This design was run with a modified .lib file in place of the original IHP SG13G2 PDK's. Gate delays, capacitances and power were changed (see the excerpt below), so these are not the results of the original IHP SG13G2. The PDK's .lef, .gds and wire RC files are unchanged.

===== src/rtl/merge16_sched.sv =====
`default_nettype none
// ============================================================================
// Module      : merge16_sched
// Description : Shares one merge16 sorter across NGROUPS groups of 16 cluster
//               candidates. Issues non-empty groups in ascending order, tracks
//               the sorter latency with a tag pipe and registers each group's
//               sorted top-8 result as a tagged output beat.
// Revision    : 1.0 - initial release
// ============================================================================
module merge16_sched #(
    parameter int NGROUPS   = 4,
    parameter int LATENCY   = 3,
    parameter int MXADRBITS = 11,
    parameter int MXCNTBITS = 3
) (
    input  logic                         clock4x,
    input  logic                         reset_n,
    input  logic                         start,
    input  logic [NGROUPS-1:0]           grp_mask,
    output logic [$clog2(NGROUPS)-1:0]   mrg_sel,
    output logic                         mrg_issue,
    input  logic [8*MXADRBITS-1:0]       mrg_adr,
    input  logic [8*MXCNTBITS-1:0]       mrg_cnt,
    output logic                         res_valid,
    output logic [$clog2(NGROUPS)-1:0]   res_grp,
    output logic                         res_last,
    output logic [8*MXADRBITS-1:0]       res_adr,
    output logic [8*MXCNTBITS-1:0]       res_cnt,
    output logic                         busy,
    output logic                         done,
    output logic                         overrun
);

    localparam int GRPBITS = $clog2(NGROUPS);

    typedef enum logic [1:0] {
        S_IDLE  = 2'd0,
        S_ISSUE = 2'd1,
        S_DRAIN = 2'd2,
        S_DONE  = 2'd3
    } state_t;

    state_t               state_q;
    logic [NGROUPS-1:0]   mask_q;
    logic [GRPBITS-1:0]   mrg_sel_q;
    logic                 mrg_issue_q;
    logic                 issue_last_q;
    logic                 busy_q;
    logic                 done_q;
    logic                 overrun_q;

    logic [LATENCY-1:0]   tag_vld_q;
    logic [LATENCY-1:0]   tag_last_q;
    logic [GRPBITS-1:0]   tag_grp_q [LATENCY];

    logic                 res_valid_q;
    logic [GRPBITS-1:0]   res_grp_q;
    logic                 res_last_q;
    logic [8*MXADRBITS-1:0] res_adr_q;
    logic [8*MXCNTBITS-1:0] res_cnt_q;

    logic [NGROUPS-1:0]   src_mask_d;
    logic [NGROUPS-1:0]   rem_mask_d;
    logic [GRPBITS-1:0]   sel_d;
    logic                 last_d;
    logic                 pipe_busy_d;

    // Pick the lowest pending group; in IDLE the fresh mask is used so the
    // first issue is registered on the very edge that accepts start.
    always_comb begin
        src_mask_d = (state_q == S_IDLE) ? grp_mask : mask_q;
        sel_d      = '0;
        for (int g = NGROUPS - 1; g >= 0; g--) begin
            if (src_mask_d[g]) begin
                sel_d = GRPBITS'(g);
            end
        end
        rem_mask_d  = src_mask_d & (src_mask_d - NGROUPS'(1));
        last_d      = (rem_mask_d == '0);
        pipe_busy_d = mrg_issue_q | (|tag_vld_q);
    end

    // Pass sequencer with registered issue/status outputs.
    always_ff @(posedge clock4x or negedge reset_n) begin
        if (!reset_n) begin
            state_q      <= S_IDLE;
            mask_q       <= '0;
            mrg_sel_q    <= '0;
            mrg_issue_q  <= 1'b0;
            issue_last_q <= 1'b0;
            busy_q       <= 1'b0;
            done_q       <= 1'b0;
            overrun_q    <= 1'b0;
        end else begin
            mrg_issue_q  <= 1'b0;
            issue_last_q <= 1'b0;
            done_q       <= 1'b0;
            overrun_q    <= start && (state_q != S_IDLE);
            case (state_q)
                S_IDLE: begin
                    if (start) begin
                        mask_q <= rem_mask_d;
                        busy_q <= 1'b1;
                        if (grp_mask != '0) begin
                            mrg_sel_q    <= sel_d;
                            mrg_issue_q  <= 1'b1;
                            issue_last_q <= last_d;
                            state_q      <= last_d ? S_DRAIN : S_ISSUE;
                        end else begin
                            // Empty pass still walks through DRAIN so done
                            // lands two cycles after start.
                            state_q <= S_DRAIN;
                        end
                    end
                end
                S_ISSUE: begin
                    mrg_sel_q    <= sel_d;
                    mrg_issue_q  <= 1'b1;
                    issue_last_q <= last_d;
                    mask_q       <= rem_mask_d;
                    if (last_d) begin
                        state_q <= S_DRAIN;
                    end
                end
                S_DRAIN: begin
                    if (!pipe_busy_d) begin
                        state_q <= S_DONE;
                        done_q  <= 1'b1;
                    end
                end
                S_DONE: begin
                    state_q <= S_IDLE;
                    busy_q  <= 1'b0;
                end
                default: begin
                    state_q <= S_IDLE;
                    busy_q  <= 1'b0;
                end
            endcase
        end
    end

    // Tag pipe: mirrors the sorter latency, fed from the registered issue.
    always_ff @(posedge clock4x or negedge reset_n) begin
        if (!reset_n) begin
            tag_vld_q  <= '0;
            tag_last_q <= '0;
            for (int i = 0; i < LATENCY; i++) begin
                tag_grp_q[i] <= '0;
            end
        end else begin
            tag_vld_q[0]  <= mrg_issue_q;
            tag_last_q[0] <= issue_last_q;
            tag_grp_q[0]  <= mrg_sel_q;
            for (int i = 1; i < LATENCY; i++) begin
                tag_vld_q[i]  <= tag_vld_q[i-1];
                tag_last_q[i] <= tag_last_q[i-1];
                tag_grp_q[i]  <= tag_grp_q[i-1];
            end
        end
    end

    // Result capture: sorter outputs are sampled only when a tag matures.
    always_ff @(posedge clock4x or negedge reset_n) begin
        if (!reset_n) begin
            res_valid_q <= 1'b0;
            res_grp_q   <= '0;
            res_last_q  <= 1'b0;
            res_adr_q   <= {(8*MXADRBITS){1'b1}};
            res_cnt_q   <= '0;
        end else begin
            res_valid_q <= tag_vld_q[LATENCY-1];
            res_last_q  <= tag_vld_q[LATENCY-1] & tag_last_q[LATENCY-1];
            if (tag_vld_q[LATENCY-1]) begin
                res_grp_q <= tag_grp_q[LATENCY-1];
                res_adr_q <= mrg_adr;
                res_cnt_q <= mrg_cnt;
            end
        end
    end

    assign mrg_sel   = mrg_sel_q;
    assign mrg_issue = mrg_issue_q;
    assign res_valid = res_valid_q;
    assign res_grp   = res_grp_q;
    assign res_last  = res_last_q;
    assign res_adr   = res_adr_q;
    assign res_cnt   = res_cnt_q;
    assign busy      = busy_q;
    assign done      = done_q;
    assign overrun   = overrun_q;

endmodule
`default_nettype wire

===== config.mk =====
export PLATFORM = ihp-sg13g2
export DESIGN_NAME = merge16_sched
export DESIGN_NICKNAME = d
export VERILOG_FILES = /design/src/rtl/merge16_sched.sv
export SDC_FILE = /design/constraint.sdc
export NUM_CORES = 1
export LEC_CHECK = 0
export BUFFER_PORTS_ARGS = -buffer_cell sg13g2_buf_2
export CAP_MARGIN = 20
export CORE_ASPECT_RATIO = 0.8
export CORE_MARGIN = 18
export CORE_UTILIZATION = 44
export DETAILED_ROUTE_END_ITERATION = 10
export LIB_FILES = /design/modified/sg13g2_stdcell_typ_1p20V_25C.lib
export PLACE_DENSITY_LB_ADDON = 0.25
export SLEW_MARGIN = 20
export SYNTH_ARGS = -nofsm -noshare
export SYNTH_HDL_FRONTEND = slang
export SYNTH_SLANG_ARGS = --single-unit

===== constraint.sdc =====
create_clock -name clock4x -period 0.9 [get_ports clock4x]
set_input_delay 0.135 -clock clock4x [delete_from_list [all_inputs] [get_ports clock4x]]
set_output_delay 0.135 -clock clock4x [all_outputs]
set_load 0.02 [all_outputs]

===== ihp-sg13g2_excerpts/config.mk =====
# Excerpt of ihp-sg13g2/config.mk
# The design's config.mk overrides what is set with ?=.
export DONT_USE_CELLS += \
sg13g2_lgcp_1 \
sg13g2_sighold \
sg13g2_slgcp_1 \
sg13g2_dfrbp_2
export MIN_ROUTING_LAYER    ?= Metal2
export MAX_ROUTING_LAYER    ?= Metal5

===== ihp-sg13g2_excerpts/tech.lef =====
# Excerpt of ihp-sg13g2/lef/sg13g2_tech.lef
LAYER Metal1
  TYPE ROUTING ;
  DIRECTION HORIZONTAL ;
  PITCH 0.42 ;
  WIDTH 0.16 ;
END Metal1
LAYER Metal2
  TYPE ROUTING ;
  DIRECTION VERTICAL ;
  PITCH 0.48 ;
  WIDTH 0.20 ;
END Metal2
LAYER Metal3
  TYPE ROUTING ;
  DIRECTION HORIZONTAL ;
  PITCH 0.42 ;
  WIDTH 0.20 ;
END Metal3
LAYER Metal4
  TYPE ROUTING ;
  DIRECTION VERTICAL ;
  PITCH 0.48 ;
  WIDTH 0.20 ;
END Metal4
LAYER Metal5
  TYPE ROUTING ;
  DIRECTION HORIZONTAL ;
  PITCH 0.42 ;
  WIDTH 0.20 ;
END Metal5
# Excerpt of ihp-sg13g2/lef/sg13g2_stdcell.lef
SITE CoreSite
  CLASS CORE ;
  SIZE 0.48 BY 3.78 ;
END CoreSite

===== ihp-sg13g2_excerpts/setRC.tcl =====
# Excerpt of ihp-sg13g2/setRC.tcl
# kohm/um and pF/um, for estimates until the routed wires are extracted.
set_layer_rc -layer Metal2 -resistance 2.53519E-03 -capacitance 1.69121E-04
set_layer_rc -layer Metal3 -resistance 1.54329E-03 -capacitance 1.82832E-04
set_layer_rc -layer Metal4 -resistance 6.31424E-04 -capacitance 1.66454E-04
set_layer_rc -layer Metal5 -resistance 6.84051E-04 -capacitance 8.57431E-05
set_wire_rc -signal -resistance 2.07259E-03 -capacitance 1.73072E-04
set_wire_rc -clock -resistance 2.48603E-03 -capacitance 1.44812E-04

===== ihp-sg13g2_excerpts/modified/cells.lib =====
/* modified .lib: these are not the original PDK's values */
/* An excerpt, not the whole library; the values are the modified ones that the flow read. It holds,
   for a selection of cell families, the type with the most total area after synthesis of the first
   run. It also covers part of the worst setup path after synthesis of the first run. Delay tables
   are given for some arcs of that path, cut to the rows and columns near its slews and loads. Of an
   arc's conditions, only those that set its delay on the path are kept. The other tables are
   samples, cut to their first index points. Other cells, attributes and tables are omitted. */
/* /design/modified/sg13g2_stdcell_typ_1p20V_25C.lib (modified) */
library (sg13g2_stdcell_typ_1p20V_25C) {
  delay_model : table_lookup;
  capacitive_load_unit (1,pf);
  leakage_power_unit : "1pW";
  time_unit : "1ns";
  voltage_unit : "1V";
  nom_voltage : 1.2;
  power_lut_template (POWER_7x7ds1) {
    variable_1 : input_transition_time;
    variable_2 : total_output_net_capacitance;
  }
  lu_table_template (TIMING_DELAY_7x7ds1) {
    variable_1 : input_net_transition;
    variable_2 : total_output_net_capacitance;
  }
  power_lut_template (passive_POWER_7x1ds1) {
    variable_1 : input_transition_time;
  }
  cell (sg13g2_a21o_1) {
    area : 12.7008;
    pin (X) {
      direction : "output";
      function : "((A1*A2)+B1)";
      timing () {
        related_pin : "A2";
        timing_sense : positive_unate;
        timing_type : combinational;
        when : "!B1";
        cell_rise (TIMING_DELAY_7x7ds1) {
          index_1 ("0.174, 0.3294, 0.6408");
          index_2 ("0.001, 0.0234");
          values ( \
            "0.145014, 0.218563", \
            "0.182345, 0.257903", \
            "0.236716, 0.317521" \
          );
        }
      }
    }
    pin (A1) {
      direction : "input";
      capacitance : 0.00309804;
    }
    pin (A2) {
      direction : "input";
      capacitance : 0.00320037;
    }
    pin (B1) {
      direction : "input";
      capacitance : 0.00300006;
    }
  }
  cell (sg13g2_a21oi_1) {
    area : 9.072;
    cell_leakage_power : 53.8042;
    pin (Y) {
      direction : "output";
      function : "!((A1*A2)+B1)";
      internal_power () {
        related_pin : "B1";
        rise_power (POWER_7x7ds1) {
          index_1 ("0.0186, 0.0966, 0.174");
          index_2 ("0.001, 0.0234");
          values ( \
            "0.0020284, 0.00243311", \
            "0.00197463, 0.00220801", \
            "0.00211392, 0.00213877" \
          );
        }
      }
    }
    pin (A1) {
      direction : "input";
      capacitance : 0.00343587;
    }
    pin (A2) {
      direction : "input";
      capacitance : 0.00347642;
    }
    pin (B1) {
      direction : "input";
      capacitance : 0.00328125;
    }
  }
  cell (sg13g2_and2_1) {
    area : 9.072;
    cell_leakage_power : 55.044;
    pin (X) {
      direction : "output";
      function : "(A*B)";
      timing () {
        related_pin : "A";
        timing_sense : positive_unate;
        timing_type : combinational;
        cell_rise (TIMING_DELAY_7x7ds1) {
          index_1 ("0.0186, 0.0966");
          index_2 ("0.001, 0.0234");
          values ( \
            "0.0397785, 0.0810492", \
            "0.0590923, 0.100947" \
          );
        }
      }
    }
    pin (A) {
      direction : "input";
      capacitance : 0.0022883;
    }
    pin (B) {
      direction : "input";
      capacitance : 0.00228251;
    }
  }
  cell (sg13g2_buf_1) {
    area : 7.2576;
    cell_leakage_power : 52.9522;
    pin (X) {
      direction : "output";
      function : "A";
    }
    pin (A) {
      direction : "input";
      capacitance : 0.00169754;
    }
  }
  cell (sg13g2_buf_4) {
    area : 14.5152;
    pin (X) {
      direction : "output";
      function : "A";
      timing () {
        related_pin : "A";
        timing_sense : positive_unate;
        timing_type : combinational;
        cell_fall (TIMING_DELAY_7x7ds1) {
          index_1 ("0.0186, 0.0966");
          index_2 ("0.001, 0.0936, 0.156");
          values ( \
            "0.0374668, 0.0759876, 0.0972354", \
            "0.0599071, 0.099033, 0.120375" \
          );
        }
      }
    }
    pin (A) {
      direction : "input";
      capacitance : 0.00277661;
    }
  }
  cell (sg13g2_dfrbpq_1) {
    area : 48.9888;
    cell_leakage_power : 270.573;
    pin (Q) {
      direction : "output";
      function : "IQ";
      timing () {
        related_pin : "CLK";
        timing_sense : non_unate;
        timing_type : rising_edge;
        cell_fall (TIMING_DELAY_7x7ds1) {
          index_1 ("0.0186, 0.0966, 0.174");
          index_2 ("0.001, 0.0234, 0.039");
          values ( \
            "0.128057, 0.173568, 0.202297", \
            "0.159272, 0.204888, 0.23373", \
            "0.180257, 0.225849, 0.25466" \
          );
        }
      }
    }
    pin (CLK) {
      direction : "input";
      capacitance : 0.00296356;
      internal_power () {
        rise_power (passive_POWER_7x1ds1) {
          index_1 ("0.0186, 0.0966");
          values ( \
            "0.00740136, 0.00714254" \
          );
        }
      }
    }
    pin (D) {
      direction : "input";
      capacitance : 0.00151899;
    }
    pin (RESET_B) {
      direction : "input";
      capacitance : 0.00544273;
    }
    ff (IQ,IQN) {
      clear : "RESET_B'";
      clocked_on : "CLK";
      next_state : "D";
    }
  }
  cell (sg13g2_inv_1) {
    area : 5.4432;
    cell_leakage_power : 45.9923;
    pin (Y) {
      direction : "output";
      function : "!(A)";
      timing () {
        related_pin : "A";
        timing_sense : negative_unate;
        timing_type : combinational;
        cell_rise (TIMING_DELAY_7x7ds1) {
          index_1 ("0.0186, 0.0966, 0.174");
          index_2 ("0.001, 0.0234, 0.039");
          values ( \
            "0.0232381, 0.0959335, 0.144795", \
            "0.0450117, 0.143938, 0.194746", \
            "0.055889, 0.181964, 0.238698" \
          );
        }
      }
    }
    pin (A) {
      direction : "input";
      capacitance : 0.00295347;
    }
  }
  cell (sg13g2_mux2_1) {
    area : 18.144;
    cell_leakage_power : 110.853;
    pin (X) {
      direction : "output";
      function : "(!S*A0)+(S*A1)";
      timing () {
        related_pin : "A0";
        timing_sense : positive_unate;
        timing_type : combinational;
        cell_rise (TIMING_DELAY_7x7ds1) {
          index_1 ("0.0186, 0.0966, 0.174");
          index_2 ("0.001, 0.0234, 0.039");
          values ( \
            "0.0575442, 0.108982, 0.141314", \
            "0.0834113, 0.135091, 0.167494", \
            "0.101014, 0.153344, 0.185851" \
          );
        }
      }
    }
    pin (A0) {
      direction : "input";
      capacitance : 0.00230786;
    }
    pin (A1) {
      direction : "input";
      capacitance : 0.00239423;
    }
    pin (S) {
      direction : "input";
      capacitance : 0.00419176;
    }
  }
  cell (sg13g2_nand2_1) {
    area : 7.2576;
    cell_leakage_power : 59.3093;
    pin (Y) {
      direction : "output";
      function : "!(A*B)";
      timing () {
        related_pin : "A";
        timing_sense : negative_unate;
        timing_type : combinational;
        cell_rise (TIMING_DELAY_7x7ds1) {
          index_1 ("0.0186, 0.0966");
          index_2 ("0.001, 0.0234");
          values ( \
            "0.0247626, 0.0946777", \
            "0.0476391, 0.141169" \
          );
        }
      }
    }
    pin (A) {
      direction : "input";
      capacitance : 0.00274163;
    }
    pin (B) {
      direction : "input";
      capacitance : 0.00282921;
    }
  }
  cell (sg13g2_nor2_1) {
    area : 7.2576;
    cell_leakage_power : 35.6571;
    pin (Y) {
      direction : "output";
      function : "!(A+B)";
      timing () {
        related_pin : "A";
        timing_sense : negative_unate;
        timing_type : combinational;
        cell_rise (TIMING_DELAY_7x7ds1) {
          index_1 ("0.0186, 0.0966, 0.174");
          index_2 ("0.001, 0.0234");
          values ( \
            "0.0432063, 0.178105", \
            "0.0675789, 0.210161", \
            "0.080822, 0.238132" \
          );
        }
      }
      internal_power () {
        related_pin : "B";
        rise_power (POWER_7x7ds1) {
          index_1 ("0.0186, 0.0966, 0.174");
          index_2 ("0.001, 0.0234, 0.039");
          values ( \
            "0.0013741, 0.00163111, 0.00163265", \
            "0.00132278, 0.0014753, 0.00149715", \
            "0.00141757, 0.00146169, 0.0014734" \
          );
        }
      }
    }
    pin (A) {
      direction : "input";
      capacitance : 0.00304068;
    }
    pin (B) {
      direction : "input";
      capacitance : 0.00291906;
    }
  }
  cell (sg13g2_o21ai_1) {
    area : 9.072;
    cell_leakage_power : 82.316;
    pin (Y) {
      direction : "output";
      function : "!((A1+A2)*B1)";
      timing () {
        related_pin : "A1";
        timing_sense : negative_unate;
        timing_type : combinational;
        cell_rise (TIMING_DELAY_7x7ds1) {
          index_1 ("0.0186, 0.0966");
          index_2 ("0.001, 0.0234, 0.039");
          values ( \
            "0.0648363, 0.216918, 0.321054", \
            "0.0924879, 0.248351, 0.352762" \
          );
        }
      }
    }
    pin (A1) {
      direction : "input";
      capacitance : 0.00316926;
    }
    pin (A2) {
      direction : "input";
      capacitance : 0.00314016;
    }
    pin (B1) {
      direction : "input";
      capacitance : 0.00301705;
    }
  }
  cell (sg13g2_or3_1) {
    area : 12.7008;
    pin (X) {
      direction : "output";
      function : "(A+B+C)";
      timing () {
        related_pin : "B";
        timing_sense : positive_unate;
        timing_type : combinational;
        cell_fall (TIMING_DELAY_7x7ds1) {
          index_1 ("0.0186, 0.0966, 0.174");
          index_2 ("0.001, 0.0234");
          values ( \
            "0.121702, 0.192939", \
            "0.148458, 0.219951", \
            "0.168311, 0.241306" \
          );
        }
      }
    }
    pin (A) {
      direction : "input";
      capacitance : 0.00212727;
    }
    pin (B) {
      direction : "input";
      capacitance : 0.00207266;
    }
    pin (C) {
      direction : "input";
      capacitance : 0.00197053;
    }
  }
  cell (sg13g2_or4_1) {
    area : 14.5152;
    cell_leakage_power : 55.849;
    pin (X) {
      direction : "output";
      function : "(A+B+C+D)";
    }
    pin (A) {
      direction : "input";
      capacitance : 0.00212204;
    }
    pin (B) {
      direction : "input";
      capacitance : 0.00204766;
    }
    pin (C) {
      direction : "input";
      capacitance : 0.0020208;
    }
    pin (D) {
      direction : "input";
      capacitance : 0.00195348;
    }
  }
}

# results with the modified .lib
Use of the excerpt's cells after synthesis of the first run.
Instances and area: dfrbpq_1 (count 140, area 6858.4 um^2); a21oi_1 (count 92, area 834.6 um^2); nor2_1 (count 96, area 696.7 um^2); mux2_1 (count 29, area 526.2 um^2); inv_1 (count 92, area 500.8 um^2); buf_1 (count 29, area 210.5 um^2); o21ai_1 (count 13, area 117.9 um^2); and2_1 (count 4, area 36.3 um^2); nand2_1 (count 4, area 29.0 um^2); or4_1 (count 2, area 29.0 um^2); buf_4 (count 1, area 14.5 um^2); a21o_1 (count 1, area 12.7 um^2); or3_1 (count 1, area 12.7 um^2); types not in the excerpt (10) (count 24, area 261.2 um^2); total (count 528, area 10140.6 um^2).

Worst setup path after synthesis of the first run, arc by arc. Ideal clock, no wire load.

Path kind: register -> register. Clock arrival at the launching flip-flop: 0.0000 ns.

Arc by arc: dfrbpq_1 (arc CLK -> Q, transitions rise -> fall, slew at the input 0.0000 ns, fanout 1, output load 0.0063 pF, arc delay 0.1314 ns, output arrival 0.1314 ns); buf_8 (arc A -> X, transitions fall -> fall, slew at the input 0.0247 ns, fanout 6, output load 0.0152 pF, arc delay 0.0426 ns, output arrival 0.1740 ns); or2_1 (arc A -> X, transitions fall -> fall, slew at the input 0.0129 ns, fanout 1, output load 0.0027 pF, arc delay 0.0906 ns, output arrival 0.2646 ns); buf_4 (arc A -> X, transitions fall -> fall, slew at the input 0.0260 ns, fanout 9, output load 0.0266 pF, arc delay 0.0503 ns, output arrival 0.3148 ns); or3_1 (arc B -> X, transitions fall -> fall, slew at the input 0.0211 ns, fanout 1, output load 0.0034 pF, arc delay 0.1302 ns, output arrival 0.4451 ns); a221oi_1 (arc A1 -> Y, transitions fall -> rise, slew at the input 0.0339 ns, fanout 3, output load 0.0096 pF, arc delay 0.1930 ns, output arrival 0.6381 ns); a21o_1 (arc A2 -> X, transitions rise -> rise, slew at the input 0.1916 ns, fanout 1, output load 0.0015 pF, arc delay 0.1509 ns, output arrival 0.7890 ns).

Arrival: 0.7890 ns. Required time: 0.8022 ns. Setup slack: 0.0132 ns.

# results with the modified .lib
==> flow_metrics.tcl, run 1 <==
set metrics [dict create \
    path_class "reg -> reg" \
    cts_buffer_depth 3 \
    final.period_utilization_pct 100 \
    cp_cell_sequence "or2_1, buf_1, a21oi_1, a221oi_1, buf_2, a21o_1" \
    status "finished with violations" \
    cts-buffers-inserted 49 \
    p_leak_uw 0.287 \
    yosysSeqAreaShare_pct 67.6 \
    drv_cap 0 \
    worst_hold_slack_ns 0.0597 \
    cts_root_buf "buf_8" \
    worstMarginPinSlew_ns 0.190 \
    cts_hold_buffers 0 \
    syn-num-nets 647 \
    violations "fanout limit" \
    grt_pass1_wl_um 35000 \
    drv_fanout 1 \
    grt_max_degree 17 \
    final-hold-violation-count 0 \
    synthXorXnorAreaFrac_pct 0 \
    port_buffers 240 \
    synth_area_leaders "dfrbpq_1 68%, a21oi_1 8.2%, nor2_1 6.9%" \
    grt_usage_pct 8.80 \
    drv_slew 0 \
    place_congestion 0.523 \
    antenna_found_initial 0 \
    antenna_left 0 \
    tns_ns 0 \
    cts_tree "built" \
    ys_warn_count 1 \
    rows 35 \
    drc 0 \
    drt_first_pass_iters 4 \
    overflow 0 \
    fin_nets 986 \
    min_path_type "in -> reg" \
    synthMuxAreaShare_pct 5.19 \
    cts.sinks 140 \
    wl_metal2_um 13400 \
    routed_wl_um 24000 \
    peakVddDrop_v 0.0189 \
    fp.dieArea_um2 35300 \
    fmax_ghz 1.11 \
    cp-end-kind "flop" \
    path_clk_slew_ns 0.02 \
    period_needed_ns 0.900 \
    dpl.hpwl_um 18900 \
    synth_compound_area_share_pct 10.3 \
    avgRoutedWirePerCell_um 27.4 \
    drive_gt1_share_pct 33.9 \
    n_tap_cell 0 \
    r2r_cells 6 \
    syn_area_um2 10100 \
    metal3_length_um 10200 \
    start_util_pct 45.2 \
    slowest_delay_ns 0.18 \
    synthCells 528 \
    slowest_stage "dfrbpq_1" \
    synth_top_area_share_pct 67.6 \
    clock_latency_ns 0.18 \
    num_antenna_cells 0 \
    slew_headroom_pct 92.4 \
    drtIter0Drc 194 \
    skew_ns 0.00376 \
    yosysUniqueCellTypes 23 \
    die_x_um 206 \
    synth_simple_gate_area_share_pct 9.52 \
    vias 4799 \
    vias_per_cell 5.47 \
    wl_metal4_um 405 \
    ys_ff_latch 140 \
    setup_viol 0 \
    syn2layout_area_growth_pct 40.4 \
    worstHoldPathCells 2 \
    worst_setup_path_start_kind "flop" \
    critical_path.max_fanout 8 \
    grt_pass1_vias 4942 \
    worst_ep_required_time_ns 0.98 \
    coreArea_um2 22400 \
    synth_comb_area_leader "compound AO/OA/AOI/OAI gates" \
    critPathArrivalTime_ns 0.98 \
    die_h_um 172 \
    num_io_pins 241 \
    synth_area_per_cell_um2 19.2 \
    power.density_nw_per_um2 1630 \
    htree_levels 5 \
    yosys.area.top_type "dfrbpq_1" \
]
==> report_power, final <==
part           switching [uW]  total, uW  internal [uW]
Clock                    2060       6760           4700
Sequential                912       9240           8330
Combinational            4480       7160           2680
==> critical path, delay by kind of cell, from the launching register on <==
family                 cells  cell delay (ns)
and+or+nand+nor            1             0.09
buffers and inverters      2             0.18
DFF                        1             0.18
AOI/OAI and AO/OA          3             0.35
==> final cells by class <==
| class | count | area (um^2) |
|---|---|---|
| flip-flops and latches | 140 | 6860 |
| clock inverters | 12 | 65.3 |
| repair buffers | 319 | 2770 |
| multi-input cells | 265 | 2540 |
| inverters | 92 | 501 |
| fillers | 1077 | 8180 |
| clock buffers | 49 | 1500 |
==> timing repair <==
item / CTS / global route
resized for setup: 0 / 3
setup buffers: 1 / 8
hold endpoints to repair: 0 / 0
endpoints found under the setup margin: 2 / 5
pin swaps: 1 / 2
==> cells in the mapped netlist <==
cell / instances
dfrbpq_1: 140
nor2_1: 96
a21oi_1: 92
inv_1: 92
buf_1: 29
mux2_1: 29
o21ai_1: 13
nor2b_1: 5
and2_1: 4
nand2_1: 4
a221oi_1: 3
a22oi_1: 3
or2_1: 3
nand2b_1: 2
nand3_1: 2
nor3_1: 2
nor4_1: 2
or4_1: 2
a21o_1: 1
and3_1: 1
buf_4: 1
buf_8: 1
or3_1: 1
==> per-layer routing <==
layer   global-route usage, %  up-vias  share of wire [%]
Metal1                      -     2479                  -
Metal4                      0        5                1.7
Metal3                   13.8       80                 43
Metal5                      0        -               0.12
Metal2                   22.5     2235                 56
==> layout by cell type (no fill, tap or decap), drive strengths merged <==
| cell type | synthesis | final |
|---|---|---|
| inv | 92 | 104 |
| nor4 | 2 | 2 |
| or4 | 2 | 2 |
| a221oi | 3 | 3 |
| nand3 | 2 | 2 |
| nor2b | 5 | 5 |
| nand2 | 4 | 4 |
| and3 | 1 | 1 |
| buf | 31 | 368 |
| or3 | 1 | 1 |
| nor3 | 2 | 2 |
| a21o | 1 | 1 |
| and2 | 4 | 4 |
| a21oi | 92 | 92 |
| nor2 | 96 | 96 |
| dfrbpq | 140 | 140 |
| nand2b | 2 | 2 |
| o21ai | 13 | 13 |
| a22oi | 3 | 3 |
| or2 | 3 | 3 |
| mux2 | 29 | 29 |
==> kinds of logic (layout without fill, tap and decap cells) <==
| family | Yosys count | count (layout) |
|---|---|---|
| flip-flops | 140 | 140 |
| AND/OR/NAND/NOR | 124 | 124 |
| buffers and inverters | 123 | 472 |
| AO/OA/AOI/OAI | 112 | 112 |
| multiplexers | 29 | 29 |
==> sequential cells by signal (all words and copies together), names as in the netlist, 2 cells and up <==
name        flops
res_adr        88
res_cnt        24
tag_grp_q       6
mask_q          3
tag_last_q      3
tag_vld_q       3
mrg_sel         2
res_grp         2
state_q         2
==> final timing paths <==
check / from / endpoint / slack (ns)
hold / removal: mrg_adr[7] / res_adr[7]$_DFFE_PN1P_ / 0.06
min in group asynchronous: reset_n / res_cnt[20]$_DFFE_PN0P_ / 0.13
max in group asynchronous: reset_n / res_adr[22]$_DFFE_PN1P_ / 0.47
setup reg to reg: state_q[1]$_DFFE_PN0P_ / state_q[0]$_DFFE_PN0P_ / 0.00006
hold reg to reg: tag_grp_q[4]$_DFF_PN0_ / tag_grp_q[2]$_DFF_PN0_ / 0.16
setup / recovery: state_q[1]$_DFFE_PN0P_ / state_q[0]$_DFFE_PN0P_ / 0.00006
==> per-stage QoR <==
stage                     instance area (um^2)  total power [uW]  utilization (%)  worst slack (ns)  std cells
after global placement                   12600             16000             56.1          -0.00228        807
after floorplan                          10100             13100                -            0.0132        528
after CTS                                14200             23200             63.2            0.0389        869
after detailed placement                 12600             16300             56.1           -0.0688        807
after global routing                     14200             24500             63.5           -0.0746        877
final                                    14200             23200             63.5         0.0000591        877
Note: power is estimated with default switching activity, not from simulation.
==> run 2, diff against run 1 <==
--- a/config.mk
+++ b/config.mk
@@ -13,6 +13,7 @@
 export DETAILED_ROUTE_END_ITERATION = 10
 export LIB_FILES = /design/modified/sg13g2_stdcell_typ_1p20V_25C.lib
 export PLACE_DENSITY_LB_ADDON = 0.25
+export SETUP_SLACK_MARGIN = 0.15
 export SLEW_MARGIN = 20
 export SYNTH_ARGS = -nofsm -noshare
 export SYNTH_HDL_FRONTEND = slang
==> constraint.sdc (replaced) <==
create_clock -name clock4x -period 0.9 [get_ports clock4x]
set_input_delay 0.135 -clock clock4x [delete_from_list [all_inputs] [get_ports clock4x]]
set_output_delay 0.135 -clock clock4x [all_outputs]
set_load 0.1 [all_outputs]
# results with the modified .lib
==> run 2 against run 1 <==
- combinational power is 110% higher
- clock skew is 0.0025 ns higher
- worst hold slack worse by 0.0052 ns
- critical endpoint is now state_q[1]$_DFFE_PN0P_
- the run ends with fanout limit, setup timing unresolved
- clock power hardly changed
- via count hardly changed
- register-to-register slack hardly changed
- non-clock buffer count is 9 higher
==> flow_metrics.tcl, run 2 (same netlist as run 1, synthesis figures left out) <==
set metrics [dict create \
    status "finished with violations" \
    violations "fanout limit, setup timing" \
    slowest_delay_ns 0.20 \
    worstHoldPathCells 2 \
    fin_area_um2 14400 \
    avgRoutedWirePerCell_um 27.1 \
    cts_root_buf "buf_8" \
    cts_hold_buffers 0 \
    grt_pass1_vias 5059 \
    period_needed_ns 0.909 \
    cts.sinks 140 \
    vias 4801 \
    num_io_pins 241 \
    power.density_nw_per_um2 2140 \
    drtIter0Drc 228 \
    cts_buffer_depth 3 \
    cp_cell_sequence "or4_1, o21ai_1, buf_2, a221oi_1, buf_2, a221oi_1" \
    final-hold-violation-count 0 \
    largest_reg_flops 88 \
    placed_cells 810 \
    critPathArrivalTime_ns 0.95 \
    slowest_stage "or4_1" \
    tns_ns -0.00851 \
    min_path_type "in -> reg" \
    fmax_ghz 1.10 \
    worstMarginPinSlew_ns 0.203 \
    grt_usage_pct 8.88 \
    dpl.hpwl_um 18800 \
    fp.dieArea_um2 35300 \
    setup_viol 1 \
    start_util_pct 45.2 \
    htree_levels 5 \
    drt_first_pass_iters 4 \
    dpl_worst_slack_ns -0.00134 \
    layout_commonest_cell "buf_2" \
    reg2reg_from "state_q[0]$_DFFE_PN0P_" \
    layout_common_cells "259 x buf_2, 136 x dfrbpq_1, 104 x inv_1" \
    drc 0 \
    vias_per_cell 5.42 \
    rsz0062_at_grt "true" \
    syn2layout_area_growth_pct 41.6 \
    regArea_um2 6870 \
    drive_gt1_share_pct 35.7 \
    slew_headroom_pct 91.9 \
    cts-buffers-inserted 49 \
    clock_latency_ns 0.18 \
    rows 35 \
    setup_slack_ns -0.00851 \
    grt_pass1_wl_um 35500 \
    min_to "res_adr[52]$_DFFE_PN1P_" \
    fin_nets 995 \
    worst_ep_required_time_ns 0.95 \
    place_congestion 0.544 \
    coreArea_um2 22400 \
    critical_path.max_fanout 3 \
    drv_cap 0 \
    port_buffers 240 \
    worst_hold_slack_ns 0.0545 \
    antenna_found_initial 0 \
    placed_cell_area_um2 12600 \
    die_x_um 206 \
    skew_ns 0.00626 \
    cp-end-kind "flop" \
    peakVddDrop_v 0.0167 \
    final_cell_count_no_fill 886 \
    drv_slew 0 \
    num_antenna_cells 0 \
    path_class "reg -> reg" \
    routed_wl_um 24000 \
    antenna_left 0 \
    multi_input_area_um2 2540 \
    overflow 0 \
    r2r_slack_ns -0.009 \
    r2r_cells 6 \
    grt_max_degree 17 \
    n_tap_cell 0 \
    final.period_utilization_pct 101 \
    cts_tree "built" \
    p_leak_uw 0.285 \
    min-delay-start "mrg_adr[52]" \
    die_h_um 172 \
    path_clk_slew_ns 0.02 \
    drv_fanout 1 \
    fill_cells 1083 \
    worst_setup_path_start_kind "flop" \
    rr_endpoint "state_q[1]$_DFFE_PN0P_" \
]
[run 2: changes by cell type in the layout (fill, tap and decap cells not counted), sizes merged]
cell | previous run | this run
buf | 368 | 377
[run 2: what timing repair did]
action	4_1_cts	5_1_grt
setup buffers	8	7
gates resized for setup	9	10
pin swaps	10	11
setup endpoints to repair	6	38
[run 2: worst max path at each step]
stage	start	to	slack [ns]	depth (start not counted)
after floorplan	state_q[0]$_DFFE_PN0P_	state_q[0]$_DFFE_PN0P_	0.02	6
after global placement	state_q[1]$_DFFE_PN0P_	state_q[0]$_DFFE_PN0P_	0.08	5
after detailed placement	state_q[1]$_DFFE_PN0P_	mask_q[2]$_DFFE_PN0P_	-0.001	5
after CTS	state_q[0]$_DFFE_PN0P_	state_q[1]$_DFFE_PN0P_	0.06	5
after global routing	state_q[0]$_DFFE_PN0P_	state_q[1]$_DFFE_PN0P_	-0.02	6
final	state_q[0]$_DFFE_PN0P_	state_q[1]$_DFFE_PN0P_	-0.009	6
[run 2: layout make-up]
type | instances | area share, %
Sequential cell | 140 | 47.8
Timing Repair Buffer | 328 | 20.1
Multi-Input combinational cell | 265 | 17.7
Clock buffer | 49 | 10.5
Inverter | 92 | 3.49
Clock inverter | 12 | 0.455
[run 2: per-layer routing]
| metal | wire length [um] | track usage [%] | vias up |
|---|---|---|---|
| Metal5 | 0 | 0 | - |
| Metal4 | 637 | 0.193 | 0 |
| Metal3 | 10900 | 14.4 | 105 |
| Metal2 | 12500 | 21.9 | 2205 |
| Metal1 | - | - | 2491 |
[run 2: per-stage QoR]
stage / power, uW / util, %
2_1_floorplan: 20400 / -
3_3_place_gp: 23400 / 56.3
3_5_place_dp: 23700 / 56.3
4_1_cts: 30700 / 63.7
5_1_grt: 32100 / 64.1
6_report: 30700 / 64.1
[run 2: critical path, delay by kind of cell, from the launching register on]
kind                   cells  cell delay, ns
DFF                        1            0.15
buffers and inverters      2            0.14
and+or+nand+nor            1            0.20
AOI/OAI and AO/OA          3            0.29
[run 2: power by group]
part	switching [uW]	internal (uW)
clock	2050	4700
sequential	875	8330
combinational	11900	2910
total	14800	15900
==> run 3, diff against run 2 <==
--- a/config.mk
+++ b/config.mk
@@ -5,11 +5,11 @@
 export SDC_FILE = /design/constraint.sdc
 export NUM_CORES = 1
 export LEC_CHECK = 0
+export ABC_AREA = 1
 export BUFFER_PORTS_ARGS = -buffer_cell sg13g2_buf_2
-export CAP_MARGIN = 20
 export CORE_ASPECT_RATIO = 0.8
 export CORE_MARGIN = 18
-export CORE_UTILIZATION = 44
+export CORE_UTILIZATION = 49
 export DETAILED_ROUTE_END_ITERATION = 10
 export LIB_FILES = /design/modified/sg13g2_stdcell_typ_1p20V_25C.lib
 export PLACE_DENSITY_LB_ADDON = 0.25
==> constraint.sdc (replaced) <==
create_clock -name clock4x -period 0.84 [get_ports clock4x]
set_input_delay 0.126 -clock clock4x [delete_from_list [all_inputs] [get_ports clock4x]]
set_output_delay 0.126 -clock clock4x [all_outputs]
set_load 0.1 [all_outputs]
# results with the modified .lib
==> run 3 against run 2 <==
- the flow still finishes with violations (fanout limit, setup timing)
- worst setup slack worse by 0.065 ns
- register-to-register slack worse by 0.06 ns
- clock-buffer cell count is the same
- worst hold slack got worse by 0.0063 ns
- utilization is 9.6 points higher
- combinational power grew 11%
- sequential power rose by 7.3%
==> flow_metrics.tcl, run 3 <==
set metrics [dict create \
    regArea_um2 6860 \
    drc 0 \
    worstMarginPinSlew_ns 0.151 \
    worst_ep_required_time_ns 0.93 \
    drv_cap 0 \
    status "finished with violations" \
    r2r_slack_ns -0.07 \
    period_needed_ns 0.913 \
    cts_tree "built" \
    path_class "reg -> reg" \
    final_util_pct 73.7 \
    grt_max_degree 17 \
    power.density_nw_per_um2 2290 \
    min_path_type "in -> reg" \
    coreArea_um2 19900 \
    layout_commonest_cell "buf_2" \
    n_tap_cell 0 \
    p_leak_uw 0.217 \
    num_antenna_cells 0 \
    final-hold-violation-count 0 \
    drt_first_pass_iters 4 \
    multi_input_area_um2 2490 \
    die_x_um 196 \
    skew_ns 0.00330 \
    rsz0062_at_grt "true" \
    grt_pass1_wl_um 35800 \
    synth_top_flop_cell "dfrbpq_1" \
    path_clk_slew_ns 0.02 \
    slowest_stage "dfrbpq_2" \
    start_util_pct 50.5 \
    htree_levels 5 \
    peakVddDrop_v 0.0309 \
    grt_pass1_vias 5067 \
    antenna_left 0 \
    port_buffers 240 \
    antenna_found_initial 0 \
    largest_reg_flops 88 \
    clock_latency_ns 0.18 \
    fin_nets 1003 \
    yosysSeqAreaShare_pct 68.1 \
    drv_slew 0 \
    avgRoutedWirePerCell_um 26.5 \
    grt_usage_pct 9.80 \
    cts_root_buf "buf_8" \
    vias_per_cell 5.27 \
    synth_top_area_share_pct 68.1 \
    cts.sinks 140 \
    cts_hold_buffers 0 \
    cts-buffers-inserted 49 \
    vias 4707 \
    final.period_utilization_pct 109 \
    dpl.hpwl_um 18100 \
    die_h_um 164 \
    fill_cells 838 \
    drv_fanout 1 \
    fmax_ghz 1.09 \
    cp-end-kind "flop" \
    synthCells 516 \
    setup_slack_ns -0.0733 \
    cp_cell_sequence "buf_2, o21ai_1, and3_2, nor2_2, nor2b_1, and2_2, nor2b_2, nor2b_2, nand2_1, and2_1" \
    overflow 0 \
    layout_common_cells "260 x buf_2, 137 x dfrbpq_1, 106 x inv_1" \
    worst_hold_slack_ns 0.0482 \
    fp.dieArea_um2 32200 \
    ys_ff_latch 140 \
    syn_area_um2 10100 \
    synth_area_per_cell_um2 19.5 \
    dpl_worst_slack_ns -0.0384 \
    drtIter0Drc 211 \
    synth_area_leaders "dfrbpq_1 68%, a21oi_1 8.1%, nor2_1 6.9%" \
    setup_viol 5 \
    crit_buf_inv 1 \
    slowest_delay_ns 0.15 \
    violations "fanout limit, setup timing" \
    slew_headroom_pct 94.0 \
    yosys.area.top_type "dfrbpq_1" \
    syn-num-nets 635 \
    synthMostInstantiatedCell "dfrbpq_1" \
    synth_common_cells "140 x dfrbpq_1, 96 x inv_1, 95 x nor2_1" \
    critPathArrivalTime_ns 1.00 \
    drive_gt1_share_pct 41.2 \
    worst_setup_path_start_kind "flop" \
    critical_path.max_fanout 5 \
    routed_wl_um 23700 \
    place_congestion 0.593 \
    cts_buffer_depth 3 \
    yosysUniqueCellTypes 23 \
    ys_warn_count 1 \
    critPathTopFamily "simple AND/OR/NAND/NOR gates" \
    syn2layout_area_growth_pct 46.0 \
    crit_top_cell "nor2b_2" \
    num_io_pins 241 \
    rows 33 \
]
==> run 3: changes by cell type in the layout (fill, tap and decap cells not counted), moves of 6 or more <==
cell     previous run  this run
buf_4               0        15
nor2_1             95        89
a21oi_1            91        85
a21oi_2             1         7
nor2_2              1         8
buf_1              67        56
buf_8              35        44
nand2_2             0         6
o21ai_1            13         6
==> run 3: per-layer routing <==
layer	vias up	global-route usage, %	wire (um)
Metal5	-	0	0
Metal4	0	0.0855	294
Metal3	55	15.7	10800
Metal2	2180	24.5	12700
Metal1	2472	-	-
==> run 3: per-stage QoR <==
| step | cell area (um^2) | power, uW | instances | TNS, ns |
|---|---|---|---|---|
| after floorplan | 10100 | 22000 | 516 | -0.116 |
| after global placement | 12500 | 25000 | 803 | 0 |
| after detailed placement | 12500 | 25300 | 803 | -0.0750 |
| after CTS | 14300 | 33000 | 885 | -0.0290 |
| after global routing | 14700 | 35100 | 894 | -0.522 |
| final | 14700 | 33700 | 894 | -0.283 |
==> run 3: path summary, 6_finish.rpt <==
kind,start,to,depth (start not counted)
min in group asynchronous,reset_n,tag_last_q[0]$_DFF_PN0_,2
min reg2reg,tag_grp_q[4]$_DFF_PN0_,tag_grp_q[2]$_DFF_PN0_,0
min,mrg_adr[66],res_adr[66]$_DFFE_PN1P_,2
max reg2reg,state_q[1]$_DFFE_PN0P_,state_q[0]$_DFFE_PN0P_,10
max in group asynchronous,reset_n,res_adr[52]$_DFFE_PN1P_,3
max,state_q[1]$_DFFE_PN0P_,state_q[0]$_DFFE_PN0P_,10
==> run 3: logic make-up after synthesis <==
group,Yosys count,synth area share (%)
flip-flops,140,68.1
AO/OA/AOI/OAI,100,9.16
multiplexers,28,5.08
buffers and inverters,121,7.75
AND/OR/NAND/NOR,127,9.86
==> run 3: report_power, final <==
group          switching, uW  total [uW]  internal, uW
sequential               963        9880          8920
combinational          12900       16500          3620
clock                   2190        7230          5040
total                  16100       33700         17600
==> run 3: cell type report <==
| class | count | area share [%] |
|---|---|---|
| flip-flops and latches | 140 | 46.7 |
| repair buffers | 342 | 22.1 |
| multi-input cells | 255 | 16.9 |
| clock buffers | 49 | 10.2 |
| inverters | 96 | 3.58 |
| clock inverters | 12 | 0.445 |
==> run 3: timing repair <==
| item | in CTS | in global routing |
|---|---|---|
| setup endpoints to repair | 66 | 61 |
| pin swaps | 10 | 11 |
| gates resized for setup | 33 | 63 |
| setup buffers | 21 | 9 |
